<file path="src/rtl/mux_rr_nto1.sv">
`default_nettype none
// ============================================================================
// Module   : mux_rr_nto1
// Purpose  : N_CH:1 valid/ready packet mux, round-robin grant held per packet.
//            Define MUX_FIXED_PRIO_EN for lowest-index-first arbitration.
// Revision : 1.0  initial release
// ============================================================================
module mux_rr_nto1 #(
  parameter int  N_CH  = 4,
  parameter int  WIDTH = 8,
  localparam int SEL_W = $clog2(N_CH)
) (
  input  logic                  clk,
  input  logic                  rst_n,
  input  logic [N_CH*WIDTH-1:0] in_data,
  input  logic [N_CH-1:0]       in_valid,
  input  logic [N_CH-1:0]       in_last,
  output logic [N_CH-1:0]       in_ready,
  output logic [WIDTH-1:0]      out_data,
  output logic                  out_valid,
  output logic                  out_last,
  input  logic                  out_ready,
  output logic [SEL_W-1:0]      out_sel
);

  typedef enum logic [0:0] {
    ST_IDLE   = 1'b0,
    ST_LOCKED = 1'b1
  } state_t;

  state_t           r_state;
  state_t           w_state_nxt;
  logic [SEL_W-1:0] r_sel;
  logic [SEL_W-1:0] w_grant;
  logic             w_any;
  logic [WIDTH-1:0] r_data;
  logic             r_valid;
  logic             r_last;
  logic [WIDTH-1:0] w_sel_data;
  logic             w_sel_valid;
  logic             w_sel_last;
  logic             w_can_take;
  logic             w_accept;
  logic [N_CH-1:0]  w_ready;

  // Route the locked channel's beat through a decoded mux.
  always_comb begin
    w_sel_data  = '0;
    w_sel_valid = 1'b0;
    w_sel_last  = 1'b0;
    for (int i = 0; i < N_CH; i++) begin
      if (r_sel == SEL_W'(i)) begin
        w_sel_data  = in_data[i*WIDTH +: WIDTH];
        w_sel_valid = in_valid[i];
        w_sel_last  = in_last[i];
      end
    end
  end

  assign w_can_take = (r_state == ST_LOCKED) && (!r_valid || out_ready);
  assign w_accept   = w_can_take && w_sel_valid;

  always_comb begin
    w_ready = '0;
    for (int i = 0; i < N_CH; i++) begin
      w_ready[i] = w_can_take && (r_sel == SEL_W'(i));
    end
  end

`ifdef MUX_FIXED_PRIO_EN
  always_comb begin
    w_grant = '0;
    w_any   = 1'b0;
    for (int i = N_CH - 1; i >= 0; i--) begin
      if (in_valid[i]) begin
        w_grant = SEL_W'(i);
        w_any   = 1'b1;
      end
    end
  end
`else
  logic [SEL_W-1:0] r_ptr;
  logic [SEL_W-1:0] w_hi_idx;
  logic [SEL_W-1:0] w_lo_idx;
  logic             w_hi_any;
  logic             w_lo_any;

  // Channels above the pointer win first; otherwise wrap to the lowest index.
  always_comb begin
    w_hi_idx = '0;
    w_lo_idx = '0;
    w_hi_any = 1'b0;
    w_lo_any = 1'b0;
    for (int i = N_CH - 1; i >= 0; i--) begin
      if (in_valid[i]) begin
        if (SEL_W'(i) > r_ptr) begin
          w_hi_idx = SEL_W'(i);
          w_hi_any = 1'b1;
        end else begin
          w_lo_idx = SEL_W'(i);
          w_lo_any = 1'b1;
        end
      end
    end
    w_grant = w_hi_any ? w_hi_idx : w_lo_idx;
    w_any   = w_hi_any | w_lo_any;
  end

  always_ff @(posedge clk or negedge rst_n) begin
    if (!rst_n) begin
      r_ptr <= SEL_W'(N_CH - 1);
    end else if (w_accept && w_sel_last) begin
      r_ptr <= r_sel;
    end
  end
`endif

  always_comb begin
    w_state_nxt = r_state;
    case (r_state)
      ST_IDLE:   if (w_any) w_state_nxt = ST_LOCKED;
      ST_LOCKED: if (w_accept && w_sel_last) w_state_nxt = ST_IDLE;
      default:   w_state_nxt = ST_IDLE;
    endcase
  end

  always_ff @(posedge clk or negedge rst_n) begin
    if (!rst_n) begin
      r_state <= ST_IDLE;
      r_sel   <= '0;
      r_data  <= '0;
      r_valid <= 1'b0;
      r_last  <= 1'b0;
    end else begin
      r_state <= w_state_nxt;
      if ((r_state == ST_IDLE) && w_any) begin
        r_sel <= w_grant;
      end
      if (w_accept) begin
        r_data  <= w_sel_data;
        r_last  <= w_sel_last;
        r_valid <= 1'b1;
      end else if (out_ready) begin
        r_valid <= 1'b0;
      end
    end
  end

  assign in_ready  = w_ready;
  assign out_data  = r_data;
  assign out_valid = r_valid;
  assign out_last  = r_last;
  assign out_sel   = r_sel;

endmodule
`default_nettype wire

</file>
<file path="config.mk">
export PLATFORM = asap7
export DESIGN_NAME = mux_rr_nto1
export DESIGN_NICKNAME = d
export VERILOG_FILES = /design/src/rtl/mux_rr_nto1.sv
export SDC_FILE = /design/constraint.sdc
export NUM_CORES = 1
export LEC_CHECK = 0
export ABC_CLOCK_PERIOD_IN_PS = 274
export BUFFER_PORTS_ARGS = -buffer_cell BUFx2_ASAP7_75t_R
export CORE_MARGIN = 2
export CORE_UTILIZATION = 49
export CORNER = TC
export DETAILED_ROUTE_END_ITERATION = 10
export GPL_ROUTABILITY_DRIVEN = 0
export GPL_TIMING_DRIVEN = 0
export PLACE_DENSITY = 0.82
export SYNTH_ARGS = -nofsm -noshare
export SYNTH_HDL_FRONTEND = slang
export SYNTH_SLANG_ARGS = --single-unit
</file>
<file path="constraint.sdc">
# times in ps, capacitances in fF
create_clock -name clk -period 274 [get_ports clk]
set_input_delay 68.5 -clock clk [delete_from_list [all_inputs] [get_ports clk]]
set_output_delay 68.5 -clock clk [all_outputs]
set_load 2 [all_outputs]
</file>
==> impl_metrics.env, run 1 <==
export IMPL_status="finished with violations"
export IMPL_violations="negative setup slack"
export IMPL_clk_pin_slew_ps=30
export IMPL_layout_commonest_cell="BUFx2"
export IMPL_wl_per_cell_um=1.89
export IMPL_final_max_slew_viol_count=0
export IMPL_clock_sinks=15
export IMPL_m4_length_um=53
export IMPL_endpoint_kind="primary output"
export IMPL_seq_area_frac_synth=0.334
export IMPL_wirelength_um=511
export IMPL_num_antenna_cells=0
export IMPL_drt_iter0_markers=12
export IMPL_place_port_buffers=58
export IMPL_synth_ff_type="DFFASRHQNx1"
export IMPL_drive_above_1_share=0.502
export IMPL_layout_area_overhead_vs_synth_pct=49.5
export IMPL_path_class="reg -> out"
export IMPL_period_minus_slack_ps=286
export IMPL_hold_violations=0
export IMPL_syn_mean_instance_area_um2=0.123
export IMPL_placed_cell_area_um2=23.1
export IMPL_via_per_inst=6.14
export IMPL_htreeDepth=1
export IMPL_pre_cts_ws_ps=-16.8
export IMPL_fin_ws_ps=-11.8
export IMPL_ioPinCount=59
export IMPL_max_freq_mhz=3500
export IMPL_nFillCells=178
export IMPL_async_reset_ff_frac=1.00
export IMPL_grt_pass1_vias=1618
export IMPL_clockBufferDepth=2
export IMPL_grtUsageTotal=0.0610
export IMPL_rows=21
export IMPL_final_cell_mix="58 x BUFx2, 27 x INVx1, 17 x BUFx3"
export IMPL_setup_tns_final_ps=-102
export IMPL_grt_pass1_wl_um=780
export IMPL_p_per_area_nw_per_um2=24500
export IMPL_start_kind="flop"
export IMPL_power_leakage_nw=18.9
export IMPL_die_w_um=9.90
export IMPL_synth_seq_cells=15
export IMPL_dr_pass1_iters=2
export IMPL_highest_layer="M5"
export IMPL_hpwl_um=400
export IMPL_grt_max_degree=16
export IMPL_setup_viol=13
export IMPL_min_period_over_period=1.04
export IMPL_slew_limit_headroom=0.778
export IMPL_min_path_type="in -> async"
export IMPL_final_area_um2=25.5
export IMPL_ys_types=22
export IMPL_clock_latency_ps=44
export IMPL_die_area_um2=97.9
export IMPL_wl_m3_um=251
export IMPL_coreArea_um2=33.1
export IMPL_m2_length_um=158
export IMPL_cts_root_buf="BUFx2"
export IMPL_cp_required_ps=206
export IMPL_die_y_um=9.90
export IMPL_grt_setup_unrepaired="true"
export IMPL_skew_ps=4.46
export IMPL_synth_area_um2=17.0
export IMPL_drt_antenna_violating_nets=0
export IMPL_synth_cells=139
export IMPL_peakVddDrop_v=0.0160
export IMPL_start_util=0.515
export IMPL_grt_overflow=0
export IMPL_timing_max_cap_violations=0
export IMPL_cts_tree="built"
export IMPL_final_net_count=273
export IMPL_route_detailed_drc=0
export IMPL_synth_warnings=1
export IMPL_worstPathArrival_ps=217
export IMPL_path_max_fanout=5
export IMPL_vias=1663
export IMPL_worst_pin_slew_ps=71.0
export IMPL_cts_buffers=3
[cell usage after synthesis (3+ instances only)]
| library cell | number | area share |
|---|---|---|
| BUFx2 | 7 | 0.030 |
| OA21x2 | 4 | 0.024 |
| DFFASRHQNx1 | 15 | 0.33 |
| OR2x2 | 9 | 0.046 |
| AO21x1 | 13 | 0.067 |
| OA211x2 | 11 | 0.075 |
| AND2x2 | 3 | 0.015 |
| NOR2x1 | 3 | 0.015 |
| NAND2x1 | 13 | 0.067 |
| AOI21x1 | 3 | 0.021 |
| OR4x1 | 4 | 0.024 |
| OAI21x1 | 8 | 0.055 |
| AOI211x1 | 8 | 0.082 |
| INVx1 | 28 | 0.072 |
[timing repair]
item                       4_1_cts  5_1_grt
resized for setup               18        5
setup endpoints to repair        7       16
hold buffers                     0        0
setup buffers                   10        5
pin swaps                        9        0
[cell families (layout without fill, tap and decap cells)]
logic type	count (synthesis)	count (layout)	share of synthesized area
AO/OA/AOI/OAI	51	51	0.360
buffers and inverters	37	113	0.119
AND/OR/NAND/NOR	35	35	0.184
flip-flops	15	15	0.334
other	1	15	0.00257
[per-layer routing]
layer / track usage / vias up
M1: - / 631
M2: 0.113 / 864
M3: 0.124 / 131
M4: 0.0234 / 37
M5: 0.0383 / 0
M6: 0 / 0
M7: 0 / -
[per-stage QoR]
step                      cells   util  power [mW]  hold WS (ps)
after CTS                   266  0.752       0.599          26.4
after detailed placement    253  0.698       0.500          70.1
after global placement      253  0.698       0.493          69.8
after floorplan             153      -       0.415          41.8
after global routing        271  0.770       0.645          25.5
final                       271  0.770       0.623          24.9
[sequential cells by signal, summed over array words and instances (netlist names)]
name,flops
out_data,8
out_valid,1
out_sel,2
r_state,1
r_ptr,2
out_last,1
[final timing paths]
kind,from,endpoint,slack [ps],cells after the start
max in group asynchronous,rst_n,r_ptr[1]$_DFFE_PN1P_,206,1
hold / removal,rst_n,out_valid$_DFFE_PN0P_,25,1
hold reg to reg,out_data[3]$_DFFE_PN0P_,out_data[3]$_DFFE_PN0P_,68,2
min in group clk,in_valid[2],out_sel[1]$_DFFE_PN0P_,59,4
setup reg to reg,out_sel[0]$_DFFE_PN0P_,out_data[5]$_DFFE_PN0P_,-9,8
setup / recovery,out_sel[0]$_DFFE_PN0P_,in_ready[3],-12,5
[power by group]
part           internal, mW  leakage (nW)  switching (mW)
registers             0.115          2.68          0.0188
logic                 0.229          15.7           0.212
clock network        0.0265         0.512          0.0217
[final cells by class]
class                      count  area (um^2)  area share
multi-input combinational     86         9.33       0.367
timing repair buffer          73         5.88       0.231
sequential                    15         5.69       0.223
inverter                      28         1.24      0.0487
tap                           42         1.22      0.0481
buffer                         8         1.02      0.0401
tie                           15        0.656      0.0258
clock buffer                   4        0.423      0.0166
[worst max-delay path, stage by stage (launching register included)]
cell and delay [ps]:
DFFASRHQNx1 65, BUFx6f 26, BUFx12f 18, OR4x1 35
INVx1 10, BUFx3 19
(Power assumes the default switching activity.)
==> inputs of run 2 (changes only) <==
--- a/config.mk
+++ b/config.mk
@@ -14,6 +14,7 @@
 export GPL_ROUTABILITY_DRIVEN = 0
 export GPL_TIMING_DRIVEN = 0
 export PLACE_DENSITY = 0.82
+export SLEW_MARGIN = 25
 export SYNTH_ARGS = -nofsm -noshare
 export SYNTH_HDL_FRONTEND = slang
 export SYNTH_SLANG_ARGS = --single-unit
==> constraint.sdc (replaced) <==
# times in ps, capacitances in fF
create_clock -name clk -period 274 [get_ports clk]
set_input_delay 68.5 -clock clk [delete_from_list [all_inputs] [get_ports clk]]
set_output_delay 68.5 -clock clk [all_outputs]
set_load 0.5 [all_outputs]
==> run 2 against run 1 <==
The flow still finishes with violations (negative setup slack). Clock-buffer cell count stayed put. Sequential share of layout area is 0.22 points higher. Die area stayed put. Critical path depth stayed put. Critical endpoint unchanged. Highest routed layer unchanged. First-iteration DRC count is 92% higher. Final area is 0.97% lower. Register-to-register slack worse by 2 ps. Sequential cell count stayed put. Combinational power is 6.3% lower. Non-clock buffer count is 1 lower. Clock power hardly changed. Via count is 0.90% lower. Largest cell class unchanged.
==> impl_metrics.env, run 2 (synthesis gave the netlist of run 1 again) <==
export IMPL_path_class="reg -> out"
export IMPL_path_cells="BUFx6f, BUFx12f, OR4x1, INVx1, BUFx3"
export IMPL_hold_violations=0
export IMPL_clockBufferDepth=2
export IMPL_hpwl_um=400
export IMPL_largest_reg_flops=8
export IMPL_worst_pin_slew_ps=71.1
export IMPL_fin_hold_ws_ps=23.4
export IMPL_final_cell_mix="59 x BUFx2, 27 x INVx1, 18 x BUFx3"
export IMPL_peakVddDrop_v=0.0149
export IMPL_m4_length_um=50
export IMPL_final_max_slew_viol_count=0
export IMPL_fin_cells=270
export IMPL_grt_setup_unrepaired="true"
export IMPL_worstPathArrival_ps=218
export IMPL_drt_antenna_violating_nets=0
export IMPL_grt_max_degree=16
export IMPL_path_max_fanout=5
export IMPL_cp_slowest_cell="DFFASRHQNx1"
export IMPL_clock_sinks=15
export IMPL_power_total_mw=0.595
export IMPL_r2r_cells=8
export IMPL_p_sw_mw=0.233
export IMPL_drive_above_1_share=0.500
export IMPL_final_net_count=272
export IMPL_r2r_start="out_sel[0]$_DFFE_PN0P_"
export IMPL_grt_overflow=0
export IMPL_wl_m3_um=262
export IMPL_m2_length_um=163
export IMPL_violations="negative setup slack"
export IMPL_r2r_end="out_data[5]$_DFFE_PN0P_"
export IMPL_coreArea_um2=33.1
export IMPL_period_minus_slack_ps=286
export IMPL_status="finished with violations"
export IMPL_die_area_um2=97.9
export IMPL_hold_buffers=0
export IMPL_min_period_over_period=1.04
export IMPL_die_w_um=9.90
export IMPL_p_clk_frac=0.081
export IMPL_cts_root_buf="BUFx2"
export IMPL_p_per_area_nw_per_um2=23600
export IMPL_internal_power_mw=0.361
export IMPL_critical_path_max_stage_delay_ps=66
export IMPL_die_y_um=9.90
export IMPL_timing_max_cap_violations=0
export IMPL_rrSetupSlack_ps=-12
export IMPL_endpoint_kind="primary output"
export IMPL_fin_ws_ps=-12.3
export IMPL_num_antenna_cells=0
export IMPL_vias=1648
export IMPL_wirelength_um=523
export IMPL_start_util=0.515
export IMPL_place_port_buffers=58
export IMPL_clk_pin_slew_ps=30
export IMPL_swShare=0.393
export IMPL_cpLargestDelayFamily="buffers and inverters"
export IMPL_grt_pass1_wl_um=779
export IMPL_layout_area_overhead_vs_synth_pct=48.0
export IMPL_crit_start="out_sel[0]$_DFFE_PN0P_"
export IMPL_cp_required_ps=206
export IMPL_crit_buf_inv=4
export IMPL_final_core_utilization=0.762
export IMPL_cts_buffers=3
export IMPL_start_kind="flop"
export IMPL_grtUsageTotal=0.0610
export IMPL_path_depth=5
export IMPL_drt_iter0_markers=23
export IMPL_cts_tree="built"
export IMPL_min_path_type="in -> async"
export IMPL_wl_per_cell_um=1.94
export IMPL_endpoint="in_ready[3]"
export IMPL_htreeDepth=1
export IMPL_slew_limit_headroom=0.778
export IMPL_clock_latency_ps=45
export IMPL_dr_pass1_iters=2
export IMPL_power_share_sequential=0.225
export IMPL_ioPinCount=59
export IMPL_combPwrFrac=0.694
export IMPL_setup_viol=13
export IMPL_power_leakage_nw=18.4
export IMPL_layout_commonest_cell="BUFx2"
export IMPL_route_detailed_drc=0
export IMPL_max_freq_mhz=3490
export IMPL_dp_cells=253
export IMPL_via_per_inst=6.10
export IMPL_grt_pass1_vias=1618
export IMPL_rows=21
export IMPL_skew_ps=4.87
-- run 2: power by group through the flow --
stage,registers [mW],clock network (mW),logic (mW)
2_1_floorplan,0.134,0,0.261
3_3_place_gp,0.137,0,0.336
3_5_place_dp,0.137,0,0.342
4_1_cts,0.134,0.0482,0.390
5_1_grt,0.135,0.0505,0.430
6_report,0.134,0.0484,0.413
-- run 2: how the worst min path moves through the flow --
stage                             from  cells after the start                      end  slack (ps)
2_1_floorplan                    rst_n                      0     r_ptr[0]$_DFFE_PN1P_          42
3_3_place_gp   out_data[1]$_DFFE_PN0P_                      2  out_data[1]$_DFFE_PN0P_          70
3_5_place_dp   out_data[7]$_DFFE_PN0P_                      2  out_data[7]$_DFFE_PN0P_          70
4_1_cts                          rst_n                      1    out_valid$_DFFE_PN0P_          26
5_1_grt                          rst_n                      1    out_valid$_DFFE_PN0P_          25
6_report                         rst_n                      1    out_valid$_DFFE_PN0P_          23
-- run 2: through the flow --
step	instance area (um^2)	TNS (ps)	setup WS [ps]
after CTS	24.7	-43.4	-10.1
after global placement	23.1	-13.5	-11.6
after detailed placement	23.1	-21.2	-13.3
final	25.2	-118	-12.3
after floorplan	17.6	0	11.9
after global routing	25.2	-163	-16.4
-- run 2: area by class of cell --
class / count / area, um^2
plain buffers: 8 / 1.02
inverters: 28 / 1.24
multi-input cells: 86 / 9.33
well taps: 42 / 1.22
clock buffers: 4 / 0.423
repair buffers: 72 / 5.63
tie cells: 15 / 0.656
fillers: 185 / 7.86
flip-flops and latches: 15 / 5.69
-- run 2: repair_timing --
action / in CTS / in global routing
setup endpoints to repair: 7 / 16
pin swaps: 9 / 0
setup buffers: 10 / 4
endpoints found under the hold margin: 0 / 0
resized for setup: 15 / 4
-- run 2: routing by layer --
layer | vias up | share of wire | global-route usage
M1 | 629 | - | -
M2 | 861 | 0.31 | 0.113
M3 | 119 | 0.50 | 0.124
M4 | 39 | 0.096 | 0.0234
M5 | 0 | 0.088 | 0.0383
M6 | 0 | 0 | 0
M7 | - | 0 | 0
==> inputs of run 3 (changes only) <==
--- a/config.mk
+++ b/config.mk
@@ -8,12 +8,13 @@
 export ABC_CLOCK_PERIOD_IN_PS = 274
 export BUFFER_PORTS_ARGS = -buffer_cell BUFx2_ASAP7_75t_R
 export CORE_MARGIN = 2
-export CORE_UTILIZATION = 49
+export CORE_UTILIZATION = 50
 export CORNER = TC
+export CTS_BUF_LIST = BUFx4_ASAP7_75t_R
 export DETAILED_ROUTE_END_ITERATION = 10
 export GPL_ROUTABILITY_DRIVEN = 0
 export GPL_TIMING_DRIVEN = 0
-export PLACE_DENSITY = 0.82
+export PLACE_DENSITY = 0.83
 export SLEW_MARGIN = 25
 export SYNTH_ARGS = -nofsm -noshare
 export SYNTH_HDL_FRONTEND = slang
==> run 3 against run 2 <==
The flow still finishes with violations (negative setup slack). Global-route usage up 0.26 points. Final area is 0.17% lower. Worst setup slack worse by 0.82 ps. Clock skew fell by 1.7 ps. Clock power fell by 10%.
==> impl_metrics.env, run 3 (synthesis gave the netlist of run 1 again) <==
export IMPL_fin_ws_ps=-13.1
export IMPL_internal_power_mw=0.356
export IMPL_num_antenna_cells=0
export IMPL_grtUsageTotal=0.0635
export IMPL_die_y_um=9.84
export IMPL_setup_tns_final_ps=-131
export IMPL_htreeDepth=1
export IMPL_grt_overflow=0
export IMPL_start_kind="flop"
export IMPL_worstPathArrival_ps=219
export IMPL_multi_input_area_um2=9.35
export IMPL_layout_area_overhead_vs_synth_pct=47.8
export IMPL_place_port_buffers=58
export IMPL_power_leakage_nw=18.3
export IMPL_wirelength_um=518
export IMPL_clock_latency_ps=51
export IMPL_cts_buffers=3
export IMPL_rows=21
export IMPL_min_path_type="in -> async"
export IMPL_grt_max_degree=17
export IMPL_clk_pin_slew_ps=21
export IMPL_p_sw_mw=0.235
export IMPL_path_class="reg -> out"
export IMPL_period_minus_slack_ps=287
export IMPL_ff_latch_area_um2=5.69
export IMPL_grt_pass1_vias=1600
export IMPL_setup_viol=15
export IMPL_clockBufferDepth=2
export IMPL_path_max_fanout=3
export IMPL_grt_setup_unrepaired="true"
export IMPL_slew_limit_headroom=0.778
export IMPL_final_core_utilization=0.768
export IMPL_clock_sinks=15
export IMPL_final_cell_mix="56 x BUFx2, 27 x INVx1, 18 x BUFx3"
export IMPL_die_area_um2=96.7
export IMPL_via_per_inst=5.94
export IMPL_cts_tree="built"
export IMPL_final_net_count=272
export IMPL_drt_antenna_violating_nets=0
export IMPL_hpwl_um=393
export IMPL_dr_pass1_iters=2
export IMPL_final_max_slew_viol_count=0
export IMPL_drive_above_1_share=0.504
export IMPL_route_detailed_drc=0
export IMPL_swShare=0.397
export IMPL_p_clk_frac=0.074
export IMPL_worst_pin_slew_ps=71.2
export IMPL_peakVddDrop_v=0.0158
export IMPL_largest_reg_flops=8
export IMPL_start_util=0.520
export IMPL_power_total_mw=0.591
export IMPL_endpoint_kind="primary output"
export IMPL_p_per_area_nw_per_um2=23500
export IMPL_max_freq_mhz=3480
export IMPL_min_period_over_period=1.05
export IMPL_wl_per_cell_um=1.92
export IMPL_die_w_um=9.84
export IMPL_hold_violations=0
export IMPL_violations="negative setup slack"
export IMPL_cts_root_buf="BUFx4"
export IMPL_ioPinCount=59
export IMPL_skew_ps=3.16
export IMPL_status="finished with violations"
export IMPL_layout_commonest_cell="BUFx2"
export IMPL_power_share_sequential=0.226
export IMPL_pre_cts_ws_ps=-14.1
export IMPL_vias=1603
export IMPL_coreArea_um2=32.8
export IMPL_cp_required_ps=206
export IMPL_grt_pass1_wl_um=802
export IMPL_nFillCells=187
export IMPL_drt_iter0_markers=23
export IMPL_combPwrFrac=0.701
export IMPL_timing_max_cap_violations=0
run 3: cell types whose count changed in the layout (fill, tap and decap cells not counted):
cell    previous run  this run
BUFx2             59        56
BUFx4              0         3
AO21x1            13        12
AO21x2             0         1
BUFx10             1         0
INVx2              1         2
run 3: cell type report:
class | count | share of cell area
Buffer | 8 | 0.0406
Clock buffer | 3 | 0.0122
Clock inverter | 1 | 0.00232
Inverter | 28 | 0.0492
Multi-Input combinational cell | 86 | 0.371
Sequential cell | 15 | 0.226
Tap cell | 42 | 0.0487
Tie cell | 15 | 0.0261
Timing Repair Buffer | 72 | 0.224
run 3: per-layer routing:
layer | vias to the layer above | wire (um) | GRT usage
M7 | - | 0 | 0
M6 | 0 | 0 | 0
M5 | 0 | 39 | 0.0361
M4 | 36 | 62 | 0.0260
M3 | 123 | 246 | 0.128
M2 | 815 | 170 | 0.121
M1 | 629 | - | -
run 3: worst paths after layout:
| kind | from | endpoint | slack (ps) | cells after the start |
|---|---|---|---|---|
| worst max-delay path | out_valid$_DFFE_PN0P_ | in_ready[1] | -13 | 4 |
| worst min-delay path | rst_n | out_sel[1]$_DFFE_PN0P_ | 21 | 1 |
| worst max register to register | out_sel[0]$_DFFE_PN0P_ | out_data[1]$_DFFE_PN0P_ | -12 | 8 |
| worst min register to register | out_data[1]$_DFFE_PN0P_ | out_data[1]$_DFFE_PN0P_ | 70 | 2 |
| max in group asynchronous | rst_n | r_ptr[1]$_DFFE_PN1P_ | 212 | 1 |
| min in group clk | in_valid[2] | out_sel[1]$_DFFE_PN0P_ | 53 | 4 |
run 3: what timing repair did:
action                                  4_1_cts  5_1_grt
endpoints found under the hold margin         0        0
cloned                                        0        1
endpoints found under the setup margin        8       17
setup buffers                                11        2
hold buffers                                  0        0
pin swaps                                     6        1
resized for setup                            14        5
run 3: worst max-delay path: stages (launching register included):
cell,delay [ps]
DFFASRHQNx1,69
OR2x2,32
AND3x1,29
AND2x2,21
BUFx3,16
run 3: power groups by stage:
stage | sequential (mW) | clock [mW] | combinational (mW)
floorplan | 0.134 | 0 | 0.261
global route | 0.135 | 0.0443 | 0.434
finish | 0.133 | 0.0435 | 0.414
CTS | 0.133 | 0.0430 | 0.399
global placement | 0.137 | 0 | 0.336
detailed placement | 0.138 | 0 | 0.341
run 3: through the flow:
stage	hold WS, ps	cells	instance area [um^2]
final	20.7	270	25.2
after global routing	22.1	270	25.2
after CTS	21.6	267	24.8
after detailed placement	70.1	253	23.1
after global placement	70.0	253	23.1
after floorplan	41.8	153	17.6
